## src/rtl/mux_arbiter_2to1.sv

```systemverilog
// rtl/mux_arbiter_2to1.sv - two-lane FIFO-buffered arbiter feeding one output channel
// Build option: MUX_ARB_STRICT_PRIORITY_EN (lane 0 always wins contention)
module mux_arbiter_2to1 #(
  parameter int WIDTH = 8,
  parameter int DEPTH = 4
) (
  input  logic             clk,
  input  logic             reset,
  input  logic [WIDTH-1:0] data_in_0,
  input  logic             valid_in_0,
  input  logic [WIDTH-1:0] data_in_1,
  input  logic             valid_in_1,
  output logic             full_0,
  output logic             full_1,
  output logic             overflow_0,
  output logic             overflow_1,
  output logic [WIDTH-1:0] data_out,
  output logic             valid_out,
  output logic [1:0]       grant
);
  localparam int AW = $clog2(DEPTH);
  localparam logic [AW:0] FULL_CNT = DEPTH[AW:0];

  typedef enum logic [1:0] {IDLE = 2'd0, LAST0 = 2'd1, LAST1 = 2'd2} state_t;
  state_t state;

  logic [WIDTH-1:0] mem    [2][DEPTH];
  logic [AW-1:0]    wr_ptr [2];
  logic [AW-1:0]    rd_ptr [2];
  logic [AW:0]      count  [2];
  logic [WIDTH-1:0] din    [2];
  logic [1:0]       vin;
  logic [1:0]       ne;
  logic [1:0]       full;
  logic [1:0]       push;
  logic [1:0]       pop;
  logic [1:0]       overflow;

  assign din[0] = data_in_0;
  assign din[1] = data_in_1;
  assign vin    = {valid_in_1, valid_in_0};

  always_comb begin
    ne   = 2'b00;
    full = 2'b00;
    for (int i = 0; i < 2; i++) begin
      ne[i]   = (count[i] != '0);
      full[i] = (count[i] == FULL_CNT);
    end
  end

`ifdef MUX_ARB_STRICT_PRIORITY_EN
  always_comb begin
    pop = 2'b00;
    if (ne[0])      pop = 2'b01;
    else if (ne[1]) pop = 2'b10;
  end
`else
  // Lane served most recently; held across IDLE so fairness survives gaps.
  logic last_rr;

  always_comb begin
    pop = 2'b00;
    if (ne[0] && ne[1]) pop = last_rr ? 2'b01 : 2'b10;
    else if (ne[0])     pop = 2'b01;
    else if (ne[1])     pop = 2'b10;
  end

  always_ff @(posedge clk or negedge reset) begin
    if (!reset)      last_rr <= 1'b1;
    else if (pop[0]) last_rr <= 1'b0;
    else if (pop[1]) last_rr <= 1'b1;
  end
`endif

  // A full lane still accepts a push when it is popped in the same cycle.
  always_comb begin
    push = 2'b00;
    for (int i = 0; i < 2; i++)
      push[i] = vin[i] && (!full[i] || pop[i]);
  end

  always_ff @(posedge clk) begin
    for (int i = 0; i < 2; i++)
      if (push[i]) mem[i][wr_ptr[i]] <= din[i];
  end

  always_ff @(posedge clk or negedge reset) begin
    if (!reset) begin
      for (int i = 0; i < 2; i++) begin
        wr_ptr[i] <= '0;
        rd_ptr[i] <= '0;
        count[i]  <= '0;
      end
      overflow <= 2'b00;
    end else begin
      for (int i = 0; i < 2; i++) begin
        if (push[i]) wr_ptr[i] <= wr_ptr[i] + 1'b1;
        if (pop[i])  rd_ptr[i] <= rd_ptr[i] + 1'b1;
        if (push[i] && !pop[i])      count[i] <= count[i] + 1'b1;
        else if (!push[i] && pop[i]) count[i] <= count[i] - 1'b1;
        if (vin[i] && !push[i]) overflow[i] <= 1'b1;
      end
    end
  end

  always_ff @(posedge clk or negedge reset) begin
    if (!reset) begin
      state     <= IDLE;
      data_out  <= '0;
      valid_out <= 1'b0;
    end else if (pop[0]) begin
      state     <= LAST0;
      data_out  <= mem[0][rd_ptr[0]];
      valid_out <= 1'b1;
    end else if (pop[1]) begin
      state     <= LAST1;
      data_out  <= mem[1][rd_ptr[1]];
      valid_out <= 1'b1;
    end else begin
      state     <= IDLE;
      data_out  <= '0;
      valid_out <= 1'b0;
    end
  end

  // The state register names the lane behind the current data_out word.
  assign grant      = {state == LAST1, state == LAST0};
  assign full_0     = full[0];
  assign full_1     = full[1];
  assign overflow_0 = overflow[0];
  assign overflow_1 = overflow[1];
endmodule

```

## config.mk

```make
export PLATFORM = asap7
export DESIGN_NAME = mux_arbiter_2to1
export DESIGN_NICKNAME = d
export VERILOG_FILES = /design/src/rtl/mux_arbiter_2to1.sv
export SDC_FILE = /design/constraint.sdc
export NUM_CORES = 1
export LEC_CHECK = 0
export BUFFER_PORTS_ARGS = -buffer_cell BUFx4_ASAP7_75t_R
export CAP_MARGIN = 20
export CORE_AREA = 0.8 0.8 15.4 9.8
export CORNER = TC
export CTS_BUF_LIST = BUFx4_ASAP7_75t_R BUFx8_ASAP7_75t_R
export DETAILED_ROUTE_END_ITERATION = 7
export DIE_AREA = 0 0 16.2 10.6
export GPL_TIMING_DRIVEN = 0
export PLACE_DENSITY = 0.77
export RECOVER_POWER = 25
export SETUP_SLACK_MARGIN = 50.0
export SLEW_MARGIN = 20
export SYNTH_ARGS = -nofsm -noshare
export SYNTH_HDL_FRONTEND = slang
export SYNTH_SLANG_ARGS = --single-unit
```

## constraint.sdc

```tcl
# times in ps, capacitances in fF
create_clock -name clk -period 733 [get_ports clk]
set_input_delay 73.3 -clock clk [delete_from_list [all_inputs] [get_ports clk]]
set_output_delay 73.3 -clock clk [all_outputs]
set_load 1 [all_outputs]
```

## After elaboration in Yosys (flattened, before gate mapping)

Memory sizes are Yosys's and may differ from the RTL's.
Cells that the tools add are included.

| word-level totals | value |
|---|---|
| flip-flop bits (word level) | 28 |
| bits in writable memories | 64 |
| output and inout port bits | 15 |
| word-level logic and storage cells | 89 |
| memories | 1 |

| cells by class | value |
|---|---|
| $add $sub $neg | 8 |
| magnitude comparators | 6 |
| equality and inequality tests | 4 |
| muxes and demuxes | 30 |
| bitwise gates (word level) | 4 |
| reduce and logical (&&, ||, !) cells | 24 |

Memories:

| memory | depth | width | read ports | clocked after memory_dff | wr ports | RTL line | text |
|---|---|---|---|---|---|---|---|
| mem | 2 | 32 | 2 | 0 | 2 | 27 | `logic [WIDTH-1:0] mem [2][DEPTH];` |

Operators by type and width:

| operator | count |
|---|---|
| 32-bit 2-to-1 mux | 2 |
| 8-bit 2-to-1 mux | 8 |
| 8-bit binary-select mux with 2-bit select | 2 |
| 8-bit demux with 2-bit select | 2 |
| 3-bit greater-or-equal comparator (second input constant) | 4 |
| 2-bit 2-to-1 mux | 6 |
| 3-bit 2-to-1 mux | 4 |
| 2-bit inverter with 3-bit output | 4 |
| 1-bit logical AND | 11 |
| 2-bit by 1-bit adder with 2-bit output (second input constant) | 4 |
| 3-bit by 1-bit adder with 3-bit output (second input constant) | 2 |
| 3-bit == test (second input constant) | 2 |
| 1-bit logical NOT | 6 |
| 3-bit by 1-bit < comparator with 1-bit output (second input constant) | 2 |
| 1-bit 2-to-1 mux | 6 |
| 2-bit nonzero test | 3 |
| 3-bit nonzero test | 2 |
| 3-bit by 1-bit subtractor with 3-bit output (second input constant) | 2 |
| 2-bit by 1-bit == test with 1-bit output (second input constant) | 1 |
| 2-bit == test (second input constant) | 1 |
| 1-bit logical OR | 2 |

## Logic depth before layout (Yosys ltp)

Gate-level depths: netlist (run 1).

| depth | value |
|---|---|
| word-level depth | 10 |
| gate-level depth with buffers | 7 |
| mapped depth without buffers | 4 |

## Least setup slack after synthesis (run 1)

No wires, ideal clock.

| timing | value |
|---|---|
| kind | register -> register |
| start | register count[1] (netlist bit) |
| end | register wr_ptr[1] (netlist bit) |
| data arrival time | 237.7 ps |
| required time | 704.9 ps |
| slack | 467.2 ps |
| stages on the path, launching flop included | 6 |
| path buffers | 1 |
| path through | DFFASRHQNx1 NAND2x1 OR3x1 BUFx3 AND3x1 XNOR2x1 |

| between the ends | value |
|---|---|
| word-level cells in the longest chain between the ends | 6 |
| elaborated cells between the ends (all ways) | 9 |
| those cells by class | 1 x eq/ne; 3 x mux; 5 x reduce/logical |

Ends and longest elaborated chain:

| element | RTL line | text |
|---|---|---|
| from (decl) | 30 | `logic [AW:0] count [2];` |
| from (signal, indexed assignment) | 100 | `if (push[i] && !pop[i]) count[i] <= count[i] + 1'b1;` |
| from (signal, indexed assignment) | 101 | `else if (!push[i] && pop[i]) count[i] <= count[i] - 1'b1;` |
| 3-bit nonzero test | 47 | `ne[i] = (count[i] != '0);` |
| 2-bit 2-to-1 mux | 66 | `else if (ne[1]) pop = 2'b10;` |
| 2-bit 2-to-1 mux | 65 | `else if (ne[0]) pop = 2'b01;` |
| 2-bit 2-to-1 mux | 64 | `if (ne[0] && ne[1]) pop = last_rr ? 2'b01 : 2'b10;` |
| 1-bit logical OR * | 80 | `push[i] = vin[i] && (!full[i] \|\| pop[i]);` |
| 1-bit logical AND * | 80 |  |
| to (signal, indexed assignment) | 98 | `if (push[i]) wr_ptr[i] <= wr_ptr[i] + 1'b1;` |
| to (decl) | 28 | `logic [AW-1:0] wr_ptr [2];` |

Mark *: on every way between the ends. The rest lies on a longest branch, timed or not.
A chain may end at the register's enable or synchronous reset.

## Final worst setup path (run 1)

| timing | value |
|---|---|
| start | register count[1] (netlist bit) |
| end | output port full_1 |

| between the ends | value |
|---|---|
| word-level cells in the longest chain between the ends | 1 |

Ends and longest elaborated chain:

| element | RTL line | text |
|---|---|---|
| 3-bit == test | 48 | `full[i] = (count[i] == FULL_CNT);` |
| to (decl) | 14 | `output logic full_1,` |

No other way between the ends.

==> results.md, run 1 <==
- Routed len/inst: 1.81 µm
- Wirelength, routed: 1160 µm
- Boundary Pins: 35
- Routed Antenna Nets: 0
- Synth Instances: 501
- WS Path Type: register to primary output
- Reg2reg start: count[4]$_DFFE_PN0P_
- GR Overflow Total: 0
- TritonCTS buffer count: 9
- Clk Latency, worst-skew pair: 66 ps
- Min-delay worst type: input pin to async pin
- Critical path launch point type: register
- Rel. slew slack: 56.9%
- End of the critical path: full_1
- Dpl ws: 455 ps
- Area growth syn-to-layout: 11.8%
- Post-Syn Area per Cell: 0.132 µm²
- Clock sinks: 92
- Nets: 591
- Drt first pass iters: 4
- GPL Wtd Cong: 0.560
- Core Region: 130 µm²
- RSZ-0062 raised after global routing: false
- First-pass GRT wire length: 1920 µm
- Power Density: 10,500 nW/µm²
- CTS Hold Bufs: 0
- Final hold violation count: 0
- Vias: 4,454
- Final Non-Filler Cells: 642
- Worst reg2reg setup slack: 448 ps
- Worst Reg2Reg Path Length in Cells: 6
- Final-report max-slew violation count: 0
- Vias in the first global route: 4,184
- Clock power share: 10.6%
- FP Rows: 33
- R2R Path End: mem[0][36]$_DFFE_PP_
- Worst-path fanout max: 6
- Setup bufs post-CTS: 0
- Clock Tree Buf Depth: 2
- Total of max-cap violations: 0
- Worst EP required: 660 ps
- GRT Total Usage: 8.72%
- Die W: 16.2 µm
- Critical Path End Type: primary output
- Logic pwr share: 49.3%
- Initial core utilization: 50.8%
- Max Clock Freq: 2990 MHz
- Pin count of the biggest net entering global routing: 29
- Final Skew: 4.84 ps
- FF+latch count, synth: 92
- Mapped Area: 66.0 µm²
- Placed insts: 626
- Pleak: 0.0588 µW
- CTS root buf: BUFx4
- Commonest non-fill, non-tap cell in the layout: INVx1
- Share of layout cells above drive strength 1: 31.3%
- 1st-iter DRT viols: 117
- Post-cts sizing count: 0
- Int Power: 509 µW
- Post-DR vias/cell: 6.94
- Antenna cells: 0
- Sw Ratio: 34.5%
- Seq/Total Area, Yosys: 44.3%
- Crit path from: count[1]$_DFFE_PN0P_
- Yosys warns: 1
- # setup viols final: 0
- Sw Pwr: 269 µW
- Hold WS: 17.9 ps
- Peak VDD IR: 2.80 mV
- Clock transition at the registers of the reported paths: 31 ps
- DP Area: 72.4 µm²
- Die area: 172 µm²
- DRC errors left: 0
- CP arrival: 261 ps
- Status: finished clean
- Fin area: 73.8 µm²
- Yosys cell types: 38
- Final period util: 45.7%
- Setup TNS: 0 ps
- Most frequent cells in the layout: INVx1, DFFHQNx1, AO21x1
- Final min period: 335 ps
- Die height: 10.6 µm
- H-tree levels: 3
- Hpwl dp: 892 µm
- Slew of the pin with the lowest slew margin: 138 ps
- TritonCTS clock tree: done
- # port buffers: 32
- Sequential share of power: 40.1%
- Final setup margin: 398 ps
[cells by family after synthesis]
kind of cell | after synthesis | synth area share [%]
other | 1 | 0.0663
AOI/OAI and AO/OA | 149 | 23.2
buffers and inverters | 111 | 10.2
DFF | 92 | 44.3
xor gates and xnor gates | 9 | 2.21
and+or+nand+nor | 139 | 19.9
[final cells by class]
class,instances,area (µm²)
Fill cell,692,56.1
Multi-Input combinational cell,297,29.9
Tie cell,28,1.22
Clock inverter,5,0.452
Sequential cell,92,29.3
Buffer,34,3.31
Clock buffer,11,1.12
Timing Repair Buffer,32,3.24
Inverter,77,3.37
Tap cell,66,1.92
[routing by layer]
layer | vias up | GRT usage, % | wire (µm)
M5 | 0 | 2.12 | 21
M7 | - | 0 | 0
M3 | 246 | 16.1 | 516
M2 | 2409 | 22.3 | 505
M1 | 1765 | - | -
M6 | 0 | 0 | 0
M4 | 34 | 2.27 | 120
[power groups by stage]
| stage | Clock [µW] | Combinational, µW | Sequential (µW) |
|---|---|---|---|
| 2_1_floorplan | 0 | 331 | 315 |
| 3_3_place_gp | 0 | 378 | 319 |
| 3_5_place_dp | 0 | 385 | 320 |
| 4_1_cts | 83.2 | 386 | 313 |
| 5_1_grt | 87.7 | 403 | 317 |
| 6_report | 82.4 | 383 | 312 |
[critical path, stage by stage, from the launching register on]
cell and delay (ps):
DFFASRHQNx1 90, NAND2x1 50, NOR2x1 23, BUFx4 31
[worst min path at each step]
stage | to | slack [ps] | depth (start not counted)
after floorplan | last_rr$_DFFE_PN1P_ | 47 | 0
after global placement | mem[0][55]$_DFFE_PP_ | 54 | 1
final | data_out[3]$_DFF_PN0_ | 18 | 1
after CTS | data_out[3]$_DFF_PN0_ | 13 | 1
after detailed placement | mem[0][55]$_DFFE_PP_ | 54 | 1
after global routing | data_out[3]$_DFF_PN0_ | 20 | 1
[state kept, by name (all words and copies together), names as in the netlist]
name,count
state,2
data_out,8
count,6
rd_ptr,4
wr_ptr,4
valid_out,1
overflow,2
mem,64
last_rr,1
[cell usage after synthesis]
cell type	n	area, µm²
AO21x2	18	1.84
OAI21x1	3	0.350
OR4x1	1	0.102
AOI21x1	9	1.05
AND5x1	1	0.117
AND2x2	4	0.350
NOR2x2	1	0.146
NOR3x2	1	0.292
AND2x4	1	0.146
BUFx2	15	1.09
BUFx4f	2	0.233
OA31x2	1	0.219
NAND2x1	30	2.62
OA211x2	26	3.03
INVx1	77	3.37
XNOR2x2	8	1.28
AND3x2	1	0.102
TIEHIx1	1	0.0437
NOR2x1	24	2.10
NAND2x2	4	0.583
NAND3x2	1	0.292
BUFx12f	2	0.525
AND4x1	3	0.306
OAI22x1	1	0.146
NOR3x1	1	0.160
BUFx6f	4	0.583
AO32x1	1	0.117
OR3x1	22	1.92
DFFASRHQNx1	28	10.6
AND3x1	43	3.76
XNOR2x1	1	0.175
AO31x2	1	0.233
AO21x1	57	4.99
BUFx3	11	0.962
DFFHQNx1	64	18.7
NAND3x1	1	0.160
OA21x2	31	3.16
AOI211x1	1	0.175
[metrics by stage]
| stage | total power [µW] | util, % |
|---|---|---|
| finish | 778 | 56.8 |
| global route | 807 | 56.8 |
| CTS | 782 | 56.9 |
| detailed placement | 704 | 55.7 |
| global placement | 696 | 55.7 |
| floorplan | 646 | - |
Power figures use the tool's default switching activity.
==> inputs of run 2 (changes only) <==
==> constraint.sdc (replaced) <==
# times in ps, capacitances in fF
create_clock -name clk -period 310 [get_ports clk]
set_input_delay 31 -clock clk [delete_from_list [all_inputs] [get_ports clk]]
set_output_delay 31 -clock clk [all_outputs]
set_load 1 [all_outputs]
==> run 2 against run 1 <==
Critical path depth is 3 higher; count of clock-buffer cells in the layout stayed put; clock power rose by 140%; core utilization increased by 1.7 points; first-iteration DRC count rose by 4.3%; clock skew shrank 0.30 ps; critical path type is now register to register.
==> results.md, run 2 (synthesis results as in run 1) <==
- Max FFs per register: 64 (unchanged)
- Clock transition at the registers of the reported paths: 27 ps (-3 ps)
- Pleak: 0.0612 µW (+4.1%)
- Vias: 4,633 (+4.0%)
- Reg2reg start: count[0]$_DFFE_PN0P_
- Critical path launch point type: register
- Total of max-cap violations: 0 (unchanged)
- Die height: 10.6 µm (unchanged)
- Vias in the first global route: 4,238 (+1.3%)
- Pin count of the biggest net entering global routing: 28 (-3.4%)
- 1st-iter DRT viols: 122 (+4.3%)
- Nets: 613 (+3.7%)
- Setup TNS: 0 ps (unchanged)
- Most common cell on crit path: BUFx6f
- DP Area: 72.4 µm² (about the same)
- GRT Total Usage: 8.67% (-0.046 points)
- Area occupied by multi-input gates: 30.2 µm² (+1.2%)
- Slew of the pin with the lowest slew margin: 125 ps (-13.1 ps)
- Core Region: 130 µm² (unchanged)
- GPL Wtd Cong: 0.564 (+0.62%)
- Drt first pass iters: 4 (unchanged)
- Seq. cell area: 29.3 µm² (unchanged)
- Antenna cells: 0 (unchanged)
- Crit path from: count[0]$_DFFE_PN0P_
- GR Util M4: 3.00% (+0.73 points)
- Final min period: 259 ps
- Worst EP required: 359 ps (-301 ps)
- Power Density: 24,800 nW/µm² (+130%)
- Max Clock Freq: 3870 MHz
- Commonest non-fill, non-tap cell in the layout: INVx1
- Status: finished clean
- CP arrival: 308 ps (+46 ps)
- CP max stage delay: 64 ps (-26 ps)
- Most frequent cells in the layout: INVx1, DFFHQNx1, AO21x1
- GRT M2 Usage: 22.3% (about the same)
- Clk Latency, worst-skew pair: 66 ps (about the same)
- GR Overflow Total: 0 (unchanged)
- FP Rows: 33 (unchanged)
- Wirelength, routed: 1210 µm (+3.8%)
- DRC errors left: 0 (unchanged)
- WS Path Type: register to register
- Die W: 16.2 µm (unchanged)
- Final-report max-slew violation count: 0 (unchanged)
- TritonCTS buffer count: 9 (unchanged)
- CTS root buf: BUFx4
- Final period util: 83.4%
- # setup viols final: 0 (unchanged)
- Slowest-stage cell, CP: DFFASRHQNx1
- H-tree levels: 3 (unchanged)
- Final hold violation count: 0 (unchanged)
- Post-DR vias/cell: 6.98 (+0.57%)
- Min-delay worst type: input pin to async pin
- Final Skew: 4.54 ps (-0.295 ps)
- Fin area: 76.0 µm² (+2.9%)
- Boundary Pins: 35 (unchanged)
- TritonCTS clock tree: done
- Die area: 172 µm² (unchanged)
- RSZ-0062 raised after global routing: true
- Crit path cell chain: BUFx6f -> AND3x2 -> OR4x1 -> BUFx6f -> AND3x1 -> XNOR2x2
- Routed Antenna Nets: 0 (unchanged)
- Peak VDD IR: 6.74 mV (+140%)
- Area growth syn-to-layout: 15.1%
- Share of layout cells above drive strength 1: 34.1% (+2.9 points)
- First-pass GRT wire length: 1930 µm (+0.36%)
- # port buffers: 32 (unchanged)
- Hpwl dp: 886 µm (-0.67%)
- Clock sinks: 92 (unchanged)
- Routed len/inst: 1.82 µm (+0.34%)
- M3 Track Usage GR: 15.7% (-0.40 points)
- Initial core utilization: 50.8% (unchanged)
- Gr busiest metal: M2
- Worst-path fanout max: 10 (+4)
- Critical Path End Type: register
- Fill cells: 671 (-3.0%)
- Rel. slew slack: 61.0% (+4.1 points)
- Clock Tree Buf Depth: 2 (unchanged)
run 2: cell types whose count changed in the layout (fill, tap and decap cells not counted), moves of 2 or more:
cell	previous run	this run
BUFx3	11	14
BUFx4f	0	3
NAND2x1	30	28
NAND2x2	4	6
BUFx2	18	31
run 2: timing repair:
action / CTS / global route
hold endpoints to repair: 45 / 1
setup endpoints to repair: 37 / 15
gates cloned: 0 / 1
gates resized for setup: 0 / 3
pin swaps: 1 / 2
hold buffers: 14 / 1
setup buffers: 4 / 2
run 2: cell type report:
class / count / share of cell area (%)
buffer: 34 / 4.49
inverter: 77 / 4.43
sequential: 92 / 38.5
clock inverter: 5 / 0.614
timing repair buffer: 53 / 6.51
tie: 28 / 1.61
clock buffer: 11 / 1.48
multi-input combinational: 298 / 39.8
tap: 66 / 2.53
run 2: stage by stage:
stage	util, %	power (µW)	setup slack (ps)	hold slack [ps]	instances
6_report	58.5	1880	51.4	2.92	664
3_5_place_dp	55.8	1670	32.1	45.1	626
5_1_grt	58.5	1950	44.3	0.498	664
3_3_place_gp	55.8	1650	34.8	45.3	626
2_1_floorplan	-	1530	51.5	4.33	528
4_1_cts	58.1	1870	51.1	1.67	660
run 2: final timing paths:
| check | end | slack (ps) | depth (start not counted) |
|---|---|---|---|
| worst max register to register | wr_ptr[3]$_DFFE_PN0P_ | 51 | 6 |
| worst max-delay path | wr_ptr[3]$_DFFE_PN0P_ | 51 | 6 |
| min in group clk | mem[0][24]$_DFFE_PP_ | 4 | 3 |
| worst min-delay path | last_rr$_DFFE_PN1P_ | 3 | 4 |
| worst min register to register | mem[0][55]$_DFFE_PP_ | 53 | 1 |
| max in group asynchronous | count[5]$_DFFE_PN0P_ | 224 | 5 |
run 2: power by group:
group / internal, µW / total, µW / switching (µW)
registers: 647 / 736 / 88.9
logic: 509 / 948 / 438
clock network: 72.7 / 197 / 125
run 2: worst max-delay path: cells and delay by family, from the launching register on:
kind,cells,cell delay [ps]
XOR/XNOR,1,31
buffers and inverters,2,54
flip-flops,1,64
AND/OR/NAND/NOR,3,92
run 2: layer usage:
metal,wire length (µm),part of all wire [%]
M2,519,43
M3,528,44
M4,139,12
M5,21,1.7
M6,0,0
M7,0,0
==> inputs of run 3 (changes only) <==
--- a/config.mk
+++ b/config.mk
@@ -5,15 +5,16 @@
 export SDC_FILE = /design/constraint.sdc
 export NUM_CORES = 1
 export LEC_CHECK = 0
+export ABC_AREA = 1
 export BUFFER_PORTS_ARGS = -buffer_cell BUFx4_ASAP7_75t_R
 export CAP_MARGIN = 20
-export CORE_AREA = 0.8 0.8 15.4 9.8
+export CORE_AREA = 0.8 0.8 14.9 9.5
 export CORNER = TC
 export CTS_BUF_LIST = BUFx4_ASAP7_75t_R BUFx8_ASAP7_75t_R
 export DETAILED_ROUTE_END_ITERATION = 7
-export DIE_AREA = 0 0 16.2 10.6
+export DIE_AREA = 0 0 15.7 10.3
 export GPL_TIMING_DRIVEN = 0
-export PLACE_DENSITY = 0.77
+export PLACE_DENSITY = 0.8
 export RECOVER_POWER = 25
 export SETUP_SLACK_MARGIN = 50.0
 export SLEW_MARGIN = 20
==> constraint.sdc (replaced) <==
# times in ps, capacitances in fF
create_clock -name clk -period 214 [get_ports clk]
set_input_delay 21.4 -clock clk [delete_from_list [all_inputs] [get_ports clk]]
set_output_delay 21.4 -clock clk [all_outputs]
set_load 1 [all_outputs]
==> run 3 against run 2 <==
The run now ends with negative setup slack unresolved; critical path type unchanged; synthesized area fell by 6.1%; global-route usage rose by 0.64 points; clock skew rose by 0.80 ps.
==> results.md, run 3 <==
- Min-delay worst type: input pin to register
- Initial core utilization: 51.1% (+0.31 points)
- First-pass GRT wire length: 1940 µm (+0.62%)
- Setup TNS: -4572 ps (-4572 ps)
- Worst Reg2Reg Path Length in Cells: 6 (unchanged)
- # setup viols final: 90 (+90)
- Area occupied by multi-input gates: 31.4 µm² (+3.8%)
- Synth Instances: 447 (-11%)
- Hold path depth: 4
- RSZ-0062 raised after global routing: true
- Hpwl dp: 811 µm (-8.6%)
- Final period util: 129% (+46 points)
- Antenna cells: 0 (unchanged)
- GR Util M4: 2.50% (-0.50 points)
- GRT Total Usage: 9.31% (+0.64 points)
- Hold WS: 3.96 ps (+1.04 ps)
- Worst path top cell family by delay: flip-flops
- TritonCTS buffer count: 9 (unchanged)
- Die W: 15.7 µm (-3.1%)
- Dominant cells by area after synthesis: DFFHQNx1, DFFASRHQNx1, AO21x1
- Clock Tree Buf Depth: 2 (unchanged)
- Failing checks: negative setup slack
- Gr busiest metal: M2
- Commonest non-fill, non-tap cell in the layout: AO21x1
- CP max stage delay: 75 ps (+12 ps)
- Routed Antenna Nets: 0 (unchanged)
- TritonCTS clock tree: done
- CP arrival: 325 ps (+17 ps)
- Synth async-reset ratio: 30.4% (unchanged)
- Drt first pass iters: 3 (-1)
- Share of layout cells above drive strength 1: 42.8% (+8.7 points)
- Mapped Area: 62.0 µm² (-6.1%)
- Max FFs per register: 64 (unchanged)
- Wirelength, routed: 1190 µm (-1.5%)
- Rel. slew slack: 61.3% (+0.27 points)
- Seq. cell area: 29.3 µm² (unchanged)
- H-tree levels: 3 (unchanged)
- Yosys cell types: 28 (-26%)
- 1st-iter DRT viols: 80 (-34%)
- Most frequent cell after synthesis: AO21x1
- WHS Endpoint: mem[0][26]$_DFFE_PP_
- Vias: 4,390 (-5.2%)
- Most frequent cells in the layout: AO21x1, DFFHQNx1, NAND2x2
- DRC errors left: 0 (unchanged)
- Post-Syn Area per Cell: 0.139 µm² (+5.3%)
- Post-DR vias/cell: 6.49 (-6.9%)
- Die area: 162 µm² (-5.8%)
- R2R Path End: count[0]$_DFFE_PN0P_
- Final-report max-slew violation count: 0 (unchanged)
- Final hold violation count: 0 (unchanged)
- Critical path launch point type: register
- Core Region: 121 µm² (-6.6%)
- Slowest-stage cell, CP: DFFASRHQNx1
- Total Power: 3260 µW (+73%)
- Nets: 627 (+2.3%)
- Seq/Total Area, Yosys: 47.2% (+2.9 points)
- Worst reg2reg setup slack: -62 ps (-114 ps)
- FP Rows: 32 (-3.0%)
- Final min period: 276 ps (+17.8 ps)
- Routed len/inst: 1.76 µm (-3.2%)
- Final Skew: 5.35 ps (+0.805 ps)
- Yosys warns: 1 (unchanged)
- WS Path Type: register to register
- Clock transition at the registers of the reported paths: 29 ps (about the same)
- Crit path cell chain: NAND2x2 -> OAI21x1 -> OAI21x1 -> BUFx3 -> XOR2x2 -> XOR2x2
- GRT M2 Usage: 23.9% (+1.6 points)
- Clk Latency, worst-skew pair: 66 ps (about the same)
- Reg2reg start: count[4]$_DFFE_PN0P_
- Post-synth top cells: AO21x1, NAND2x1, DFFHQNx1, INVx1, OAI21x1
- Area growth syn-to-layout: 35.4%
- Pin count of the biggest net entering global routing: 29 (+3.6%)
- HP Start: data_in_0[2]
- DP Area: 69.9 µm² (-3.6%)
- CP bufs+invs: 1 (-1)
- CTS root buf: BUFx4
- Peak VDD IR: 10.5 mV (+56%)
- GR Overflow Total: 0 (unchanged)
- FF+latch count, synth: 92 (unchanged)
- Max Clock Freq: 3620 MHz (-6.4%)
- Worst EP required: 263 ps (-96 ps)
- Critical Path End Type: register
- Cell taking the most area after synthesis: DFFHQNx1
- Area share of the largest cell type after synthesis: 30.1% (+1.8 points)
- Die height: 10.3 µm (-2.8%)
- Fin area: 84.0 µm² (+11%)
- Fill cells: 575 (-14%)
- GPL Wtd Cong: 0.574 (+1.9%)
- Status: finished, violations left
- # port buffers: 34 (+6.3%)
- Total of max-cap violations: 0 (unchanged)
- Power Density: 38,800 nW/µm² (+57%)
- Pleak: 0.0752 µW (+23%)
- Slew of the pin with the lowest slew margin: 124 ps (-0.873 ps)
- Boundary Pins: 35 (unchanged)
- M3 Track Usage GR: 17.5% (+1.8 points)
- Clock sinks: 92 (unchanged)
- Final setup margin: -62.4 ps (-114 ps)
- Worst-path fanout max: 5 (-5)
- Main synth FF type: DFFHQNx1
- Vias in the first global route: 4,127 (-2.6%)
==> run 3: kinds of logic after synthesis <==
group / synth area share [%]
AOI/OAI and AO/OA: 25.3
other: 0.0705
and+or+nand+nor: 16.8
DFF: 47.2
xor gates and xnor gates: 3.36
buffers and inverters: 7.33
==> run 3: metal layers <==
layer / part of all wire (%) / wire length [µm]
M3: 46 / 551
M2: 43 / 509
M7: 0 / 0
M6: 0 / 0
M5: 1.2 / 14
M4: 9.6 / 114
==> run 3: repair_timing <==
item | in CTS | in global routing
hold buffers | 24 | 8
cloned | 8 | 0
resized for setup | 87 | 13
setup buffers | 37 | 11
setup endpoints to repair | 107 | 107
endpoints found under the hold margin | 94 | 14
pin swaps | 19 | 18
==> run 3: cell type report <==
class	instances	share of cell area, %
tap	64	2.22
timing repair buffer	122	15.9
tie	28	1.46
clock inverter	5	0.521
sequential	92	34.9
clock buffer	11	1.42
buffer	18	3.25
inverter	55	3.04
multi-input combinational	281	37.3
==> run 3: worst max path at each step <==
stage,to,slack (ps),cells past startpoint,startpoint
floorplan,mem[0][48]$_DFFE_PP_,-71,7,count[4]$_DFFE_PN0P_
global placement,mem[0][54]$_DFFE_PP_,-92,7,count[4]$_DFFE_PN0P_
detailed placement,mem[0][50]$_DFFE_PP_,-101,7,count[4]$_DFFE_PN0P_
CTS,mem[0][13]$_DFFE_PP_,-58,8,count[4]$_DFFE_PN0P_
global route,mem[0][36]$_DFFE_PP_,-70,8,count[4]$_DFFE_PN0P_
finish,count[0]$_DFFE_PN0P_,-62,6,count[4]$_DFFE_PN0P_
==> run 3: power breakdown <==
part | total (µW) | switching, µW | internal [µW]
sequential | 1150 | 189 | 961
clock | 291 | 180 | 111
combinational | 1810 | 827 | 987
==> run 3: per-stage QoR <==
step	instances	util (%)	worst slack [ps]
6_report	676	69.2	-62.4
3_5_place_dp	572	57.6	-101
5_1_grt	676	69.2	-70.5
3_3_place_gp	572	57.6	-91.8
2_1_floorplan	474	-	-71.1
4_1_cts	657	67.4	-57.8
==> run 3: worst register-to-register path, delay by kind of cell (launching register included) <==
kind	cells	stage delay, ps
buf+inv	1	32
compound gates	2	52
simple gates	1	31
xor+xnor	2	70
flops	1	75
